## src/rtl/mips_mem_pkg.sv

```systemverilog
// Shared encodings for the data-memory access path: FSM states, owner ids, size modes.
package mips_mem_pkg;

  typedef enum logic [1:0] {
    StIdle = 2'd0,
    StBusy = 2'd1,
    StResp = 2'd2
  } state_e;

  localparam logic OWN_PIPE = 1'b0;
  localparam logic OWN_DMA  = 1'b1;

  localparam logic [1:0] LM_WORD = 2'b00;
  localparam logic [1:0] LM_HALF = 2'b01;
  localparam logic [1:0] LM_BYTE = 2'b10;

endpackage

```

## src/rtl/rr_arb2.sv

```systemverilog
// Two-way round-robin selector between the MEM stage and the DMA port.
// The last_owner register only moves when the grant is actually taken.
module rr_arb2
  import mips_mem_pkg::*;
(
  input  logic clk,
  input  logic rst,
  input  logic req_pipe,
  input  logic req_dma,
  input  logic accept,
  output logic owner
);

  logic last_owner_q;

  // Single requester wins outright; on a tie the one that did not go last wins.
  always_comb begin
    owner = OWN_DMA;
    if (req_pipe && req_dma) begin
      owner = (last_owner_q == OWN_DMA) ? OWN_PIPE : OWN_DMA;
    end else if (req_pipe) begin
      owner = OWN_PIPE;
    end
  end

  // Reset to DMA so the pipeline wins the first tie.
  always_ff @(posedge clk) begin
    if (rst) begin
      last_owner_q <= OWN_DMA;
    end else if (accept) begin
      last_owner_q <= owner;
    end
  end

endmodule

```

## src/rtl/dmem_access_arbiter.sv

```systemverilog
// Sequences the single-ported data memory between the MEM stage and a DMA/debug port.
// One access is in flight at a time; the memory controls are held for MEM_LATENCY cycles.
module dmem_access_arbiter
  import mips_mem_pkg::*;
#(
  parameter int unsigned MEM_LATENCY = 2,
  parameter int unsigned ADDR_W      = 32,
  parameter int unsigned DATA_W      = 32
) (
  input  logic              clk,
  input  logic              rst,
  // MEM stage
  input  logic              pipe_req,
  input  logic              pipe_we,
  input  logic [1:0]        pipe_load_mode,
  input  logic [ADDR_W-1:0] pipe_addr,
  input  logic [DATA_W-1:0] pipe_wdata,
  output logic              pipe_stall,
  output logic              pipe_done,
  // DMA / debug loader
  input  logic              dma_req,
  input  logic              dma_we,
  input  logic [1:0]        dma_load_mode,
  input  logic [ADDR_W-1:0] dma_addr,
  input  logic [DATA_W-1:0] dma_wdata,
  output logic              dma_done,
  // Shared read return
  output logic [DATA_W-1:0] rdata,
  // Data memory
  output logic              mem_read,
  output logic              mem_write,
  output logic [1:0]        mem_load_mode,
  output logic [ADDR_W-1:0] mem_addr,
  output logic [DATA_W-1:0] mem_wdata,
  input  logic [DATA_W-1:0] mem_rdata
);

  localparam int unsigned    CntW    = (MEM_LATENCY > 1) ? $clog2(MEM_LATENCY) : 1;
  localparam logic [CntW-1:0] CntLoad = CntW'(MEM_LATENCY - 1);

  state_e            state_q, state_d;
  logic [CntW-1:0]   cnt_q, cnt_d;
  logic              owner_q, owner_d;
  logic              we_q, we_d;
  logic [1:0]        mode_q, mode_d;
  logic [ADDR_W-1:0] addr_q, addr_d;
  logic [DATA_W-1:0] wdata_q, wdata_d;
  logic [DATA_W-1:0] rdata_q, rdata_d;

  logic any_req;
  logic accept;
  logic grant_owner;

  assign any_req = pipe_req | dma_req;
  assign accept  = (state_q == StIdle) && any_req;

  rr_arb2 u_rr_arb2 (
    .clk      (clk),
    .rst      (rst),
    .req_pipe (pipe_req),
    .req_dma  (dma_req),
    .accept   (accept),
    .owner    (grant_owner)
  );

  // State and latched access fields; reset abandons any in-flight access.
  always_ff @(posedge clk) begin
    if (rst) begin
      state_q <= StIdle;
      cnt_q   <= '0;
      owner_q <= OWN_PIPE;
      we_q    <= 1'b0;
      mode_q  <= LM_WORD;
      addr_q  <= '0;
      wdata_q <= '0;
      rdata_q <= '0;
    end else begin
      state_q <= state_d;
      cnt_q   <= cnt_d;
      owner_q <= owner_d;
      we_q    <= we_d;
      mode_q  <= mode_d;
      addr_q  <= addr_d;
      wdata_q <= wdata_d;
      rdata_q <= rdata_d;
    end
  end

  // Next-state: accept in IDLE, count down in BUSY, one guard/response cycle in RESP.
  always_comb begin
    state_d = state_q;
    cnt_d   = cnt_q;
    owner_d = owner_q;
    we_d    = we_q;
    mode_d  = mode_q;
    addr_d  = addr_q;
    wdata_d = wdata_q;
    rdata_d = rdata_q;

    case (state_q)
      StIdle: begin
        if (any_req) begin
          owner_d = grant_owner;
          if (grant_owner == OWN_PIPE) begin
            we_d    = pipe_we;
            mode_d  = pipe_load_mode;
            addr_d  = pipe_addr;
            wdata_d = pipe_wdata;
          end else begin
            we_d    = dma_we;
            mode_d  = dma_load_mode;
            addr_d  = dma_addr;
            wdata_d = dma_wdata;
          end
          cnt_d   = CntLoad;
          state_d = StBusy;
        end
      end
      StBusy: begin
        if (cnt_q == '0) begin
          // Memory data is valid in the last held cycle.
          if (!we_q) begin
            rdata_d = mem_rdata;
          end
          state_d = StResp;
        end else begin
          cnt_d = cnt_q - CntW'(1);
        end
      end
      StResp: begin
        state_d = StIdle;
      end
      default: begin
        state_d = StIdle;
      end
    endcase
  end

  // Outputs decoded from registers only, so the memory sees glitch-free controls.
  always_comb begin
    mem_read  = (state_q == StBusy) && !we_q;
    mem_write = (state_q == StBusy) && we_q;
    pipe_done = (state_q == StResp) && (owner_q == OWN_PIPE);
    dma_done  = (state_q == StResp) && (owner_q == OWN_DMA);
  end

  assign mem_load_mode = mode_q;
  assign mem_addr      = addr_q;
  assign mem_wdata     = wdata_q;
  assign rdata         = rdata_q;

  // Pipeline waits whenever it is asking and not being answered this cycle.
  assign pipe_stall = pipe_req & ~pipe_done;

endmodule

```

## config.mk

```make
export PLATFORM = asap7
export DESIGN_NAME = dmem_access_arbiter
export DESIGN_NICKNAME = d
export VERILOG_FILES = /design/src/rtl/mips_mem_pkg.sv /design/src/rtl/rr_arb2.sv /design/src/rtl/dmem_access_arbiter.sv
export SDC_FILE = /design/constraint.sdc
export NUM_CORES = 1
export LEC_CHECK = 0
export BUFFER_PORTS_ARGS = -buffer_cell BUFx2_ASAP7_75t_R
export CORE_MARGIN = 2.5
export CORE_UTILIZATION = 51
export CORNER = WC
export CTS_CLUSTER_DIAMETER = 50
export DETAILED_ROUTE_END_ITERATION = 12
export PLACE_DENSITY = 0.87
export SYNTH_ARGS = -nofsm -noshare
export SYNTH_HDL_FRONTEND = slang
export SYNTH_SLANG_ARGS = --single-unit
export TNS_END_PERCENT = 50
```

## constraint.sdc

```tcl
# times in ps, capacitances in fF
create_clock -name clk -period 440 [get_ports clk]
set_input_delay 44 -clock clk [delete_from_list [all_inputs] [get_ports clk]]
set_output_delay 44 -clock clk [all_outputs]
set_load 2 [all_outputs]
```

## asap7_excerpts/config.mk

```make
# Some lines of asap7/config.mk
# A value set with ?= is a default, which the design's own settings replace.
export DONT_USE_CELLS          = *x1p*_ASAP7* *xp*_ASAP7*
export DONT_USE_CELLS          += SDF* ICG*
export MIN_ROUTING_LAYER       ?= M2
export MIN_CLK_ROUTING_LAYER   ?= M4
export MAX_ROUTING_LAYER       ?= M7
```

## asap7_excerpts/tech.lef

```lef
# Some lines of asap7/lef/asap7_tech_1x_201209.lef
LAYER M2
  TYPE ROUTING ;
  DIRECTION HORIZONTAL ;
  WIDTH 0.018 ;
  PITCH 0.045 0.036 ;
END M2
LAYER M3
  TYPE ROUTING ;
  DIRECTION VERTICAL ;
  PITCH 0.036 ;
  WIDTH 0.018 ;
END M3
LAYER M4
  TYPE ROUTING ;
  DIRECTION HORIZONTAL ;
  PITCH 0.048 ;
  WIDTH 0.024 ;
END M4
LAYER M5
  TYPE ROUTING ;
  DIRECTION VERTICAL ;
  PITCH 0.048 ;
  WIDTH 0.024 ;
END M5
LAYER M6
  TYPE ROUTING ;
  DIRECTION HORIZONTAL ;
  PITCH 0.064 ;
  WIDTH 0.032 ;
END M6
LAYER M7
  TYPE ROUTING ;
  DIRECTION VERTICAL ;
  PITCH 0.064 ;
  WIDTH 0.032 ;
  TYPE ROUTING ;
  DIRECTION VERTICAL ;
END M7
# Some lines of asap7/lef/asap7sc7p5t_28_R_1x_220121a.lef
SITE asap7sc7p5t
  CLASS CORE ;
  SIZE 0.054 BY 0.270 ;
END asap7sc7p5t
```

## asap7_excerpts/setRC.tcl

```tcl
# Some lines of asap7/setRC.tcl
# kohm/um and fF/um, for estimates until the routed wires are extracted.
set_layer_rc -layer M2 -resistance 4.62311E-02 -capacitance 1.84542E-01
set_layer_rc -layer M3 -resistance 3.63251E-02 -capacitance 1.53955E-01
set_layer_rc -layer M4 -resistance 2.03083E-02 -capacitance 1.89434E-01
set_layer_rc -layer M5 -resistance 1.93005E-02 -capacitance 1.71593E-01
set_layer_rc -layer M6 -resistance 1.18619E-02 -capacitance 1.76146E-01
set_layer_rc -layer M7 -resistance 1.25311E-02 -capacitance 1.47030E-01
set_wire_rc -signal -resistance 3.23151E-02 -capacitance 1.73323E-01
set_wire_rc -clock -resistance 5.13971E-02 -capacitance 1.44549E-01
```

## asap7_excerpts/cells.lib

```liberty
/* An excerpt, not the whole library; the values are those that the flow read. Cells: for some kinds
   of gate, the type with the most instances after synthesis of the first run. It also covers part
   of the worst setup path after layout of the first run. Delay tables are given for some arcs of
   that path. All files have the units and conditions of the first. Other cells, attributes and
   tables are omitted. */
/* asap7/lib/NLDM/asap7sc7p5t_INVBUF_RVT_SS_nldm_220122.lib.gz */
library (asap7sc7p5t_INVBUF_RVT_SS_nldm_211120) {
  delay_model : table_lookup;
  capacitive_load_unit (1,ff);
  leakage_power_unit : "1pW";
  time_unit : "1ps";
  voltage_unit : "1V";
  nom_temperature : 100;
  nom_voltage : 0.63;
  operating_conditions (PVT_0P63V_100C) {
    process : 1;
    temperature : 100;
    voltage : 0.63;
  }
  lu_table_template (delay_template_7x7_x1) {
    variable_1 : input_net_transition;
    variable_2 : total_output_net_capacitance;
  }
  cell (BUFx2_ASAP7_75t_R) {
    area : 0.0729;
    pin (Y) {
      direction : output;
      function : "A";
      max_capacitance : 92.16;
      timing () {
        related_pin : "A";
        timing_sense : positive_unate;
        timing_type : combinational;
        cell_rise (delay_template_7x7_x1) {
          index_1 ("5, 10, 20, 40, 80, 160, 320");
          index_2 ("1.44, 2.88, 5.76, 11.52, 23.04, 46.08, 92.16");
          values ( \
            "24.4071, 29.7048, 39.3654, 58.0474, 95.0163, 168.819, 316.285", \
            "26.3042, 31.6256, 41.1868, 59.9505, 96.839, 170.67, 318.201", \
            "29.897, 35.1704, 44.8399, 63.53, 100.531, 174.337, 321.807", \
            "36.702, 41.9959, 51.6744, 70.2806, 107.291, 181.112, 328.579", \
            "46.8935, 52.3365, 62.1418, 80.8792, 117.768, 191.583, 339.081", \
            "60.9308, 66.7068, 76.5867, 95.437, 132.318, 205.994, 353.48", \
            "79.8397, 86.3696, 96.8407, 115.442, 152.355, 226.391, 373.977" \
          );
        }
      }
    }
    pin (A) {
      direction : input;
      capacitance : 0.5065;
      rise_capacitance : 0.5065;
      fall_capacitance : 0.506375;
    }
  }
  cell (INVx1_ASAP7_75t_R) {
    area : 0.04374;
    leakage_power () {
      value : 707.158;
    }
    pin (Y) {
      direction : output;
      function : "!A";
      max_capacitance : 46.08;
    }
    pin (A) {
      direction : input;
      capacitance : 0.578766;
      rise_capacitance : 0.578766;
      fall_capacitance : 0.578112;
    }
  }
}
/* asap7/lib/NLDM/asap7sc7p5t_OA_RVT_SS_nldm_211120.lib.gz */
library (asap7sc7p5t_OA_RVT_SS_nldm_211120) {
  cell (OAI21x1_ASAP7_75t_R) {
    area : 0.11664;
    leakage_power () {
      value : 1909.21;
    }
    pin (Y) {
      direction : output;
      function : "(!A1 * !A2) + (!B)";
      max_capacitance : 46.08;
    }
    pin (A1) {
      direction : input;
      capacitance : 1.02824;
      rise_capacitance : 1.02824;
      fall_capacitance : 1.01848;
    }
    pin (A2) {
      direction : input;
      capacitance : 0.874367;
      rise_capacitance : 0.874367;
      fall_capacitance : 0.872499;
    }
    pin (B) {
      direction : input;
      capacitance : 1.16756;
      rise_capacitance : 1.16664;
      fall_capacitance : 1.16756;
    }
  }
}
/* asap7/lib/NLDM/asap7sc7p5t_SEQ_RVT_SS_nldm_220123.lib */
library (asap7sc7p5t_SEQ_RVT_SS_nldm_220123) {
  lu_table_template (delay_template_7x7) {
    variable_1 : input_net_transition;
    variable_2 : total_output_net_capacitance;
  }
  cell (DFFHQNx1_ASAP7_75t_R) {
    area : 0.2916;
    leakage_power () {
      value : 3148.24;
    }
    pin (QN) {
      direction : output;
      function : "IQN";
      max_capacitance : 46.08;
      timing () {
        related_pin : "CLK";
        timing_sense : non_unate;
        timing_type : rising_edge;
        cell_rise (delay_template_7x7) {
          index_1 ("5, 10, 20, 40, 80, 160, 320");
          index_2 ("0.72, 1.44, 2.88, 5.76, 11.52, 23.04, 46.08");
          values ( \
            "68.8935, 76.5347, 89.0468, 110.158, 148.157, 222.098, 369.315", \
            "70.7005, 78.3365, 90.8545, 111.962, 149.964, 223.905, 371.122", \
            "74.3807, 82.0118, 94.5251, 115.641, 153.635, 227.579, 374.803", \
            "81.1795, 88.81, 101.323, 122.435, 160.434, 234.392, 381.591", \
            "91.51, 99.1698, 111.686, 132.8, 170.79, 244.732, 391.961", \
            "106.218, 113.873, 126.389, 147.51, 185.513, 259.439, 406.666", \
            "126.752, 134.408, 146.944, 168.06, 206.058, 280.033, 427.459" \
          );
        }
      }
    }
    pin (CLK) {
      direction : input;
      capacitance : 0.446638;
      rise_capacitance : 0.446567;
      fall_capacitance : 0.446638;
    }
    pin (D) {
      direction : input;
      capacitance : 0.524726;
      rise_capacitance : 0.524726;
      fall_capacitance : 0.518657;
    }
    ff (IQN,IQNN) {
      clocked_on : "CLK";
      next_state : "!D";
    }
  }
}
/* asap7/lib/NLDM/asap7sc7p5t_SIMPLE_RVT_SS_nldm_211120.lib.gz */
library (asap7sc7p5t_SIMPLE_RVT_SS_nldm_211120) {
  lu_table_template (delay_template_7x7_x1) {
    variable_1 : input_net_transition;
    variable_2 : total_output_net_capacitance;
  }
  cell (AND3x1_ASAP7_75t_R) {
    area : 0.08748;
    pin (Y) {
      direction : output;
      function : "(A * B * C)";
      max_capacitance : 46.08;
      timing () {
        related_pin : "B";
        timing_sense : positive_unate;
        timing_type : combinational;
        cell_rise (delay_template_7x7_x1) {
          index_1 ("5, 10, 20, 40, 80, 160, 320");
          index_2 ("0.72, 1.44, 2.88, 5.76, 11.52, 23.04, 46.08");
          values ( \
            "33.6569, 39.564, 49.8215, 68.7837, 105.788, 179.452, 326.543", \
            "34.9345, 40.8306, 51.0762, 70.0418, 107.052, 180.686, 327.81", \
            "37.3614, 43.2361, 53.491, 72.458, 109.476, 183.121, 330.244", \
            "42.0792, 47.922, 58.1606, 77.1528, 114.174, 187.835, 334.959", \
            "49.7232, 55.8127, 66.2877, 85.4191, 122.484, 196.174, 343.306", \
            "61.1258, 67.4347, 78.0918, 97.4716, 134.817, 208.641, 355.692", \
            "77.8002, 84.6738, 95.8631, 115.464, 152.936, 227.205, 374.672" \
          );
        }
      }
    }
    pin (A) {
      direction : input;
      capacitance : 0.548668;
      rise_capacitance : 0.547046;
      fall_capacitance : 0.548668;
    }
    pin (B) {
      direction : input;
      capacitance : 0.511133;
      rise_capacitance : 0.511133;
      fall_capacitance : 0.501984;
    }
    pin (C) {
      direction : input;
      capacitance : 0.510343;
      rise_capacitance : 0.510343;
      fall_capacitance : 0.499426;
    }
  }
  cell (NAND2x1_ASAP7_75t_R) {
    area : 0.08748;
    leakage_power () {
      value : 1019.9;
    }
    pin (Y) {
      direction : output;
      function : "(!A) + (!B)";
      max_capacitance : 46.08;
    }
    pin (A) {
      direction : input;
      capacitance : 0.924899;
      rise_capacitance : 0.924899;
      fall_capacitance : 0.89242;
    }
    pin (B) {
      direction : input;
      capacitance : 0.924444;
      rise_capacitance : 0.924352;
      fall_capacitance : 0.924444;
    }
  }
}
```

**Yosys cells after proc, flatten, opt, wreduce, memory -nomap -nowiden**

Cells that the tools add are included.

- Input bits: 170
- Output and inout port bits: 103
- Register bits: 104

- Bitwise gates (word level): 6
- Mux-type cells: 13
- $add $sub $neg: 1
- Reductions and logical operators: 13
- Eq/ne operators: 4

Operators with widths:

| operator | number |
|---|---|
| two-way mux 32 bit | 2 |
| logical AND 1 bit | 6 |
| two-way mux 1 bit | 6 |
| two-way mux 2 bit | 3 |
| AND reduction 2 bit | 3 |
| inequality test 2 bit (second input constant) | 2 |
| NOT 1 bit | 4 |
| one-hot mux 2 bit (2 select lines) | 1 |
| AND reduction 3 bit | 1 |
| equality test 2 x 1 -> 1 bit (second input constant) | 1 |
| equality test 2 bit (second input constant) | 1 |
| logical NOT 2 bit | 1 |
| one-hot mux 1 bit (2 select lines) | 1 |
| nonzero test 2 bit | 1 |
| bitwise AND 1 bit | 1 |
| logical NOT 1 bit | 1 |
| bitwise OR 1 bit | 1 |
| subtractor 1 bit (second input constant) | 1 |

**Longest topological paths before layout**

Gate-level depths: netlist of the first run.

- Word-level depth: 4
- Gate-level depth with buffers: 7
- Mapped depth without buffers: 3

**Modules after synthesis**

A second synthesis of the first run with hierarchy kept.

- Cells, all modules: 654
- Area, all modules: 80.423 um^2

By module, submodules not included:

| module | seq. area each (um^2) | times used | area each (um^2) | cells an instance |
|---|---|---|---|---|
| dmem_access_arbiter | 30.035 | 1 | 79.621 | 646 |
| rr_arb2 | 0.292 | 1 | 0.802 | 8 |

**Worst setup path before layout of the first run**

Ideal clock, no wire load.

- Kind: register to register
- Start point: reg state_q[1]
- End point: reg rdata_q[10] (netlist: rdata[10])
- Arrival time: 293.9 ps
- Clock period less this slack: 323.7 ps
- Setup time: 29.8 ps
- Setup slack: 116.3 ps
- Cell stages (with the launch flop): 6
- Path through: DFFHQNx1 > BUFx3 > INVx2 > OR4x2 > BUFx6f > AOI211x1

- Word-level cells in the longest chain between the ends: 2

Ends and longest elaborated chain:

| element | line | RTL |
|---|---|---|
| start: declaration | dmem_access_arbiter.sv:41 | `state_e state_q, state_d;` |
| start signal: assignment | dmem_access_arbiter.sv:69 | `state_q <= StIdle;` |
| start signal: assignment | dmem_access_arbiter.sv:78 | `state_q <= state_d;` |
| equality test 2 x 1 -> 1 bit | dmem_access_arbiter.sv:100 | `case (state_q)` |
| AND reduction 3 bit (no line) | -- |  |
| end signal: assignment | dmem_access_arbiter.sv:85 | `rdata_q <= rdata_d;` |
| end: declaration | dmem_access_arbiter.sv:48 | `logic [DATA_W-1:0] rdata_q, rdata_d;` |

No other way between the ends.
A chain may end at the register's enable or synchronous reset.

**Final worst setup path of the first run**

- Start point: reg state_q[1]
- End point: out mem_write

- Word-level cells in the longest chain between the ends: 2

Ends and longest elaborated chain:

| element | line | RTL |
|---|---|---|
| equality test 2 x 1 -> 1 bit | dmem_access_arbiter.sv:142 | `mem_write = (state_q == StBusy) && we_q;` |
| logical AND 1 bit | dmem_access_arbiter.sv:142 |  |
| end: declaration | dmem_access_arbiter.sv:31 | `output logic mem_write,` |

No other way between the ends.

**Use of the excerpt's cells after synthesis of the first run**

Cells by type:

| library cell | number | area of all instances (um^2) |
|---|---|---|
| INVx1 | 135 | 5.905 |
| DFFHQNx1 | 104 | 30.326 |
| OAI21x1 | 69 | 8.048 |
| NAND2x1 | 68 | 5.949 |
| BUFx2 | 53 | 3.864 |
| AND3x1 | 7 | 0.612 |
| other types (14) | 230 | 33.636 |
| all cells | 666 | 88.340 |

**Cell delays on the worst setup path of the routed design of the first run**

Extracted parasitics: loads include the wires, and delays are computed at the effective capacitance, not at the whole load.

- Kind: register to output
- Launch clock arrival: 95.0 ps

Arc by arc:

| library cell | timing arc | edges | wire delay to the input (ps) | input transition (ps) | load capacitance (fF) | cell delay (ps) |
|---|---|---|---|---|---|---|
| DFFHQNx1 | CLK -> QN | rise -> rise | 0.0 | 41.5 | 3.55 | 106.5 |
| BUFx4 | A -> Y | rise -> rise | 0.2 | 69.1 | 21.55 | 87.3 |
| AND3x1 | B -> Y | rise -> rise | 2.6 | 91.5 | 0.66 | 50.9 |
| BUFx2 | A -> Y | rise -> rise | 0.1 | 20.9 | 2.39 | 33.6 |

- Arrival time: 376.3 ps
- Data required time: 396.0 ps
- Setup slack: 19.7 ps

==> results of run 1 <==
## how the worst max path moves through the flow
stage | startpoint | endpoint | slack [ps] | cells after the start
2_1_floorplan | state_q[1] | rdata[10] | 116 | 5
4_1_cts | state_q[0] | mem_write | 0.2 | 4
6_report | state_q[1] | mem_write | 20 | 3
5_1_grt | state_q[1] | mem_write | 2 | 3
3_5_place_dp | state_q[0] | mem_addr[15] | 90 | 4
3_3_place_gp | state_q[1] | owner_q | 95 | 4
## area by class of cell
class                           instances  area, um2  area share
Multi-Input combinational cell        352       45.6       0.385
Timing Repair Buffer                  422       31.5       0.266
Sequential cell                       104       30.3       0.256
Inverter                              137       6.07      0.0512
Tap cell                               96       2.80      0.0236
Clock buffer                           14       2.19      0.0185
## cell usage in the layout (no fill, tap or decap), types with 2 or more instances in the layout
cell and n:
BUFx4 11, OAI21x1 69, BUFx24 2, AND5x1 32, DFFHQNx1 104, BUFx3 4, NAND2x1 68, AOI221x1 67
BUFx6f 6, AOI211x1 34, OA21x2 69, AND2x2 2, BUFx2 406, BUFx5 5, INVx1 135, AND3x1 7
## power by group through the flow
stage / clock network [uW] / logic, uW / registers [uW]
after floorplan: 0 / 141 / 284
after global placement: 0 / 196 / 286
after detailed placement: 0 / 198 / 286
after CTS: 149 / 211 / 277
after global routing: 156 / 227 / 279
final: 149 / 217 / 278
## metal layers
metal	part of all wire	wire length, um	up-vias
M1	-	-	3023
M2	0.31	900	4084
M3	0.45	1280	640
M4	0.16	458	155
M5	0.082	236	2
M6	0	0	0
M7	0	0	-
## cell families after synthesis
| logic type | Yosys count |
|---|---|
| compound gates | 240 |
| buf+inv | 210 |
| flops | 104 |
| simple gates | 112 |
## cell usage after synthesis
master    count
BUFx6f        7
OA21x2       69
AOI221x1     67
BUFx4f        1
OA211x2       1
NAND2x1      68
AND3x1        7
AND5x1       32
AOI211x1     34
AND2x2        2
BUFx2        53
INVx2         2
OAI21x1      69
OR2x2         1
OR4x2         1
NOR2x1        1
DFFHQNx1    104
BUFx12f       2
INVx1       135
BUFx3        10
## metrics by stage
stage	instances	cell area [um2]	setup slack, ps
2_1_floorplan	666	88.3	116
3_3_place_gp	981	107	95.1
3_5_place_dp	981	107	90.4
4_1_cts	1092	116	0.216
5_1_grt	1125	119	2.32
6_report	1125	119	19.7
## critical path, cell delays in order (launching register included)
cell and delay (ps):
DFFHQNx1 107, BUFx4 87, AND3x1 51, BUFx2 34
## state kept, by name, indices dropped and copies added, names as in the netlist
signal,count
mem_addr,32
mem_wdata,32
rdata,32
mem_load_mode,2
state_q,2
cnt_q,1
owner_q,1
u_rr_arb2.last_owner_q,1
we_q,1
## repair_timing
action | CTS | global route
gates cloned | 0 | 0
setup buffers | 0 | 2
hold buffers | 97 | 31
endpoints found under the setup margin | 2 | 2
endpoints found under the hold margin | 67 | 28
resized for setup | 1 | 6
==> metrics.txt, run 1 <==
detailed-placement wirelength estimate=1.98 mm; Rel. slew slack=0.374; Worst Reg-to-Reg Cells=6; GR Util M4=0.0659; port bufs=272; Power Internal=438 uW; fillers=746; Hold WC Path Type=primary input to register; Max-Cap Viols=0; Adder-Cell Fraction of Synth Area=0; CTS Buffer Depth=2; Net Sw Power=205 uW; largest family of logic cells by synthesized area=compound AO/OA/AOI/OAI gates; GRT Max-Usage Layer=M2; Slew Viols, Final=0; Tcrit/Tclk final=0.955; Routed Antenna Nets=0; number of global-route vias before repair=7334; Core Area=170 um2; sequential-to-total area share from yosys stat=0.343; CP startpoint kind=register; run status=completed; compound-cell area share of the yosys netlist=0.394; Synth area leader=DFFHQNx1; clock-pin slew on the worst setup and hold paths=48 ps; Hold Crit Endpoint=mem_wdata[10]; Worst Setup End Kind=output pin; Total GRT Usage=0.0990; achievable clock frequency=2380 MHz; power density cells=5430 nW/um2; area share of the largest cell type after synthesis=0.343; Finished Core Util=0.697; setup total negative slack=0 ps; First-pass DRT Iterations=4; largest net degree at the start of global routing=77; Placer Congestion=0.560; simple-gate area share of the yosys netlist=0.122; XOR/XNOR share of the synthesized area=0; syn avg cell area=0.133 um2; GR Util M2=0.194; reg2reg start=state_q[0]; final net count=1196; aggregate global routing overflow=0; worst reg2reg setup slack=41 ps; Vias/cell=7.03; RR Endpoint=mem_addr[1]; # diodes=0; Setup Skew=7.28 ps; critical path class=register to output pin; Num CTS Buffers=9; Hold Crit Depth=4; largest cells by area after synthesis=DFFHQNx1 (34%), AOI221x1 (15%), OAI21x1 (9.1%), OA21x2 (8.0%), AOI211x1 (6.7%); FF+latch count, synth=104; die area=330 um2; CP Max Fanout=36; first-pass GRT wire length=4.11 mm; fraction of final layout cells sized beyond drive strength 1=0.498; boundary pin count=273; Final Power=644 uW; Die Span Y=18.2 um; Min Clock Period, post-route=420 ps; Mapped Cells=666; clock tree root buffer cell=BUFx4; initial DRC count=268; net count after synthesis=836; Leakage=1.29 uW; arrival time at the worst endpoint=376 ps; CTS tree=built; final setup fails=0; synthesized area=88.3 um2; Synthesis Warnings=1; hold path start=pipe_wdata[10]; RSZ-0062 raised after global routing=false; clock share of power=0.232; M3 usage=0.181; Yosys cell types=20; Die Width=18.2 um; WP data required=396 ps; H-tree Lvls=3; initial core utilization=0.519; Routed WL=2.88 mm; worst-margin pin slew=200 ps; Flop pwr share=0.431; clock sinks=104; row count=48; vias=7904; Area growth syn-to-layout=34.1%; drt drc=0; Comb pwr share=0.336; switching portion of total power=0.318; later-pin clock latency in the skew report=97 ps; WL/cell=2.56 um; Final Hold Fails=0; Min Hold Slack=2.99 ps; Peak VDD IR=2.52 mV
No activity file was read; power rests on OpenSTA's default activity.
==> run 2: changes to the inputs <==
--- a/config.mk
+++ b/config.mk
@@ -5,13 +5,14 @@
 export SDC_FILE = /design/constraint.sdc
 export NUM_CORES = 1
 export LEC_CHECK = 0
+export ABC_AREA = 1
 export BUFFER_PORTS_ARGS = -buffer_cell BUFx2_ASAP7_75t_R
 export CORE_MARGIN = 2.5
-export CORE_UTILIZATION = 51
+export CORE_UTILIZATION = 50
 export CORNER = WC
 export CTS_CLUSTER_DIAMETER = 50
 export DETAILED_ROUTE_END_ITERATION = 12
-export PLACE_DENSITY = 0.87
+export PLACE_DENSITY = 0.86
 export SYNTH_ARGS = -nofsm -noshare
 export SYNTH_HDL_FRONTEND = slang
 export SYNTH_SLANG_ARGS = --single-unit
==> metrics.txt, run 2 <==
worst-margin pin slew=278 ps (+77.1 ps); Flop pwr share=0.395 (-0.036); Routed Antenna Nets=0 (unchanged); Comb pwr share=0.404 (+0.068); clock share of power=0.201 (-0.031); area occupied by multi-input gates=44.4 um2 (-2.7%); Die Span Y=18.0 um (-1.1%); slowest CP cell=DFFHQNx2; aggregate global routing overflow=0 (unchanged); CP Max Fanout=33 (-8.3%); Min Clock Period, post-route=436 ps (+15.3 ps); Mapped Cells=653 (-2.0%); boundary pin count=273 (unchanged); FF+latch count, synth=104 (unchanged); Vias/cell=6.46 (-8.1%); H-tree Lvls=3 (unchanged); # diodes=0 (unchanged); port bufs=272 (unchanged); achievable clock frequency=2300 MHz (-3.5%); die area=323 um2 (-2.1%); Die Width=18.0 um (-1.1%); Min Hold Slack=3.36 ps (+0.378 ps); CTS Buffer Depth=2 (unchanged); largest net degree at the start of global routing=71 (-7.8%); share of flip-flops with an asynchronous set or reset=0 (unchanged); largest cells by area after synthesis=DFFHQNx1 (36%), AOI21x1 (23%), OAI21x1 (14%), NAND2x1 (7.5%), NAND3x1 (6.5%); clock tree root buffer cell=BUFx4; Leakage=1.46 uW (+13%); power density cells=5240 nW/um2 (-3.5%); Worst Setup End Kind=output pin; fillers=644 (-14%); switching portion of total power=0.363 (+0.0447); Peak VDD IR=2.31 mV (-8.3%); number of global-route vias before repair=7416 (+1.1%); First-pass DRT Iterations=4 (unchanged); arrival time at the worst endpoint=392 ps (+15 ps); row count=47 (-2.1%); Synth area leader=DFFHQNx1; WP data required=396 ps (about the same); run status=completed; clock sinks=104 (unchanged); Setup Skew=6.59 ps (-0.695 ps); Core Area=164 um2 (-3.7%); Finished Core Util=0.778 (+0.0810); CP startpoint kind=register; Tcrit/Tclk final=0.990 (+0.0349); placed cell area=105 um2 (-2.0%); Num CTS Buffers=9 (unchanged); Final Power=668 uW (+3.7%); first-pass GRT wire length=4.08 mm (-0.88%); area share of the largest cell type after synthesis=0.361 (+0.0173); Synthesis Warnings=1 (unchanged); list of most frequent post-synthesis cells=AOI21x1 (167), INVx1 (105), DFFHQNx1 (104); WL/cell=2.34 um (-8.3%); initial DRC count=154 (-43%); most common cell after layout, fill and taps aside=BUFx2; initial core utilization=0.514 (-0.00588); clock-pin slew on the worst setup and hold paths=46 ps (-2 ps); top-count cell post-synth=AOI21x1; Net Sw Power=242 uW (+18%); sequential-to-total area share from yosys stat=0.361 (+0.0173); CTS tree=built; commonest cells after routing, fill and taps aside=BUFx2 (559), AOI21x1 (167), INVx1 (105); Total GRT Usage=0.101 (+0.00183); synthesized area=84.1 um2 (-4.8%); later-pin clock latency in the skew report=98 ps (about the same); RSZ-0062 raised after global routing=false; critical path class=register to output pin; final net count=1358 (+14%); Hold WC Path Type=primary input to register; Seq. cell area=30.3 um2 (about the same); Yosys cell types=18 (-10%); Placer Congestion=0.565 (+0.82%); detailed-placement wirelength estimate=1.88 mm (-4.9%); post-route cell area=127 um2 (+7.5%); setup total negative slack=0 ps (unchanged); vias=8313 (+5.2%); Slew Viols, Final=0 (unchanged); crit-path leading delay family=buffers and inverters; final setup fails=0 (unchanged); Rel. slew slack=0.133 (-0.241); syn avg cell area=0.129 um2 (-2.9%); Power Internal=424 uW (-3.1%); net count after synthesis=823 (-1.6%); Area growth syn-to-layout=51.5%; main flop type after synthesis=DFFHQNx1; Final Hold Fails=0 (unchanged); drt drc=0 (unchanged); CP max stage delay=95 ps (-12 ps); Max-Cap Viols=0 (unchanged); Routed WL=3.02 mm (+4.9%); crit-path cells=BUFx5, NOR2x1, BUFx2; Buf/Inv on CP=2 (unchanged); fraction of final layout cells sized beyond drive strength 1=0.504 (+0.00620)
==> run 2: cell types whose count changed after synthesis, sizes merged, moves of 7 or more <==
cell    delta
BUF       -21
NOR2       +8
INV       -28
AND5      -32
AND3       -7
OAI21     +30
AOI211    -34
AOI221    -67
NAND3     +34
AOI21    +167
OA21      -68
==> run 2: layout make-up <==
| class | count | area share |
|---|---|---|
| clock buffers | 12 | 0.0120 |
| clock inverters | 4 | 0.00458 |
| inverters | 109 | 0.0388 |
| multi-input cells | 388 | 0.348 |
| flip-flops and latches | 104 | 0.238 |
| well taps | 94 | 0.0215 |
| repair buffers | 576 | 0.337 |
==> run 2: worst register-to-register path, stage delays in order, from the launching register on <==
cell and delay [ps]:
DFFHQNx1 105, NAND2x1 35, NOR2x2 30, BUFx8 74, OAI21x1 99, AOI21x1 31
BUFx2 33
==> run 2: metrics by stage <==
stage                     setup WS [ps]  std cells
after global placement             58.4        988
final                              4.31       1287
after CTS                          5.43       1206
after detailed placement           53.7        988
after global routing               4.42       1287
after floorplan                    97.7        653
==> run 2: timing repair <==
| item | CTS | global route |
|---|---|---|
| hold buffers | 202 | 79 |
| endpoints found under the setup margin | 1 | 41 |
| hold endpoints to repair | 99 | 79 |
| cloned | 0 | 0 |
| setup buffers | 0 | 2 |
| resized for setup | 2 | 2 |
==> run 2: worst paths after layout <==
check | start | endpoint | slack, ps | cells after the start
max | we_q | mem_write | 4 | 3
min | pipe_wdata[21] | mem_wdata[21] | 3 | 4
max reg2reg | state_q[0] | mem_addr[31] | 16 | 6
min reg2reg | rdata[4] | rdata[4] | 92 | 3
==> run 2: per-layer routing <==
layer | vias to the layer above | wire, um | GRT usage
M7 | - | 0 | 0
M5 | 0 | 259 | 0.0557
M6 | 0 | 0 | 0
M2 | 4224 | 871 | 0.181
M1 | 3176 | - | -
M3 | 730 | 1390 | 0.188
M4 | 183 | 496 | 0.0743
==> run 2: kinds of logic (layout without fill, tap and decap cells) <==
kind of cell    count (synthesis)  in the layout  synth area share
compound gates                270            270             0.373
buf+inv                       161            701             0.112
simple gates                  118            118             0.154
flops                         104            104             0.361
==> run 2: power by group through the flow <==
stage	Clock [uW]	Combinational, uW	Sequential (uW)
2_1_floorplan	0	157	271
3_3_place_gp	0	217	272
3_5_place_dp	0	218	272
4_1_cts	134	253	263
5_1_grt	141	281	264
6_report	134	270	263
==> run 3: changes to the inputs <==
--- a/config.mk
+++ b/config.mk
@@ -7,12 +7,13 @@
 export LEC_CHECK = 0
 export ABC_AREA = 1
 export BUFFER_PORTS_ARGS = -buffer_cell BUFx2_ASAP7_75t_R
+export CAP_MARGIN = 0
 export CORE_MARGIN = 2.5
 export CORE_UTILIZATION = 50
 export CORNER = WC
 export CTS_CLUSTER_DIAMETER = 50
 export DETAILED_ROUTE_END_ITERATION = 12
-export PLACE_DENSITY = 0.86
+export PLACE_DENSITY_LB_ADDON = 0.25
 export SYNTH_ARGS = -nofsm -noshare
 export SYNTH_HDL_FRONTEND = slang
 export SYNTH_SLANG_ARGS = --single-unit
==> metrics.txt, run 3 (synthesis gave the netlist of run 2 again) <==
detailed-placement wirelength estimate=1.98 mm (+4.9%); boundary pin count=273 (unchanged); initial DRC count=135 (-12%); Hold Crit Depth=4 (unchanged); Hold WC Path Type=primary input to register; Buf/Inv on CP=2 (unchanged); clock sinks=104 (unchanged); vias=7979 (-4.0%); number of global-route vias before repair=7613 (+2.7%); H-tree Lvls=3 (unchanged); Total GRT Usage=0.0995 (-0.00129); CTS tree=built; largest net degree at the start of global routing=71 (unchanged); Peak VDD IR=1.97 mV (-14%); M2 Wirelength=803 um (-7.8%); Min Hold Slack=2.37 ps (-0.993 ps); Leakage=1.43 uW (-1.8%); Min Clock Period, post-route=425 ps (-10.4 ps); power density cells=5440 nW/um2 (+3.8%); fraction of final layout cells sized beyond drive strength 1=0.489 (-0.0150); initial core utilization=0.514 (unchanged); Final Hold Fails=0 (unchanged); setup total negative slack=0 ps (unchanged); Final Power=680 uW (+1.8%); die area=323 um2 (unchanged); CP Max Fanout=33 (unchanged); crit-path cells=BUFx5, NOR2x1, BUFx2; port bufs=272 (unchanged); first-pass GRT wire length=4.06 mm (-0.49%); Routed WL=2.84 mm (-6.0%); Worst Setup End Kind=output pin; aggregate global routing overflow=0 (unchanged); Worst Reg-to-Reg Cells=6 (unchanged); final net count=1323 (-2.6%); First-pass DRT Iterations=4 (unchanged); Max-Cap Viols=0 (unchanged); Core Area=164 um2 (unchanged); WL M4=467 um (-5.8%); Tcrit/Tclk final=0.967 (-0.0237); Setup Skew=6.38 ps (-0.212 ps); most common cell after layout, fill and taps aside=BUFx2; post-route cell area=125 um2 (-1.9%); fillers=710 (+10%); Placer Congestion=0.555 (-1.7%); critical path class=register to output pin; M3 wire len=1.34 mm (-3.9%); worst-margin pin slew=223 ps (-54.2 ps); run status=completed; CP startpoint kind=register; slowest CP cell=DFFHQNx2; Die Span Y=18.0 um (unchanged); Num CTS Buffers=9 (unchanged); later-pin clock latency in the skew report=97 ps (about the same); WL/cell=2.27 um (-3.4%); CP max stage delay=99 ps (+4 ps); Area growth syn-to-layout=48.6%; Die Width=18.0 um (unchanged); final setup fails=0 (unchanged); clock tree root buffer cell=BUFx4; achievable clock frequency=2350 MHz (+2.4%); commonest cells after routing, fill and taps aside=BUFx2 (526), AOI21x1 (167), INVx1 (105); Routed Antenna Nets=0 (unchanged); row count=47 (unchanged); CTS Buffer Depth=2 (unchanged); # diodes=0 (unchanged); Rel. slew slack=0.302 (+0.169); Slew Viols, Final=0 (unchanged); WP data required=396 ps (about the same); drt drc=0 (unchanged); critical path depth in cells=3 (unchanged); crit-path leading delay family=buffers and inverters; arrival time at the worst endpoint=381 ps (-10 ps); clock-pin slew on the worst setup and hold paths=46 ps (about the same); placed cell area=104 um2 (-0.36%); RSZ-0062 raised after global routing=false; Vias/cell=6.37 (-1.3%)
run 3: changes by cell type in the layout (fill, tap and decap cells not counted), sizes merged:
cell	before	now
BUF	588	556
INV	112	110
CKINVDC	1	0
run 3: through the flow:
stage               setup WS, ps  utilization  std cells
floorplan                   97.7            -        653
global placement            55.6        0.636        984
detailed placement          50.3        0.636        984
CTS                         12.6        0.740       1201
global route                1.90        0.763       1252
finish                      14.7        0.763       1252
run 3: worst reg2reg max path, stage delays in order (launching register included):
cell	delay [ps]
DFFHQNx1	104
NAND2x1	35
NOR2x2	30
BUFx8	77
OAI21x1	97
AOI21x1	28
BUFx2	32
run 3: repair_timing:
| item | CTS | global route |
|---|---|---|
| setup buffers | 0 | 2 |
| hold endpoints to repair | 99 | 49 |
| endpoints found under the setup margin | 0 | 33 |
| hold buffers | 201 | 49 |
| resized for setup | 0 | 1 |
run 3: power breakdown:
part | total, uW | internal [uW] | switching, uW
Combinational | 263 | 110 | 152
Clock | 154 | 79.4 | 74.7
Sequential | 263 | 255 | 7.61
Total | 680 | 444 | 234
run 3: cell type report:
class | instances | area [um2] | area share
multi-input cells | 388 | 44.4 | 0.355
repair buffers | 541 | 40.2 | 0.322
flip-flops and latches | 104 | 30.3 | 0.243
inverters | 109 | 4.96 | 0.0397
well taps | 94 | 2.74 | 0.0219
clock buffers | 15 | 2.25 | 0.0180
clock inverters | 1 | 0.102 | 0.000817
run 3: path summary, 6_finish.rpt:
path	start	end	slack, ps
setup reg to reg	state_q[0]	mem_wdata[15]	19
hold reg to reg	rdata[12]	rdata[12]	92
hold / removal	pipe_we	we_q	2
setup / recovery	we_q	mem_write	15
run 3: layer usage:
layer	global-route usage	share of wire
M2	0.171	0.28
M3	0.189	0.47
M4	0.0758	0.16
M5	0.0555	0.080
M6	0	0
M7	0	0
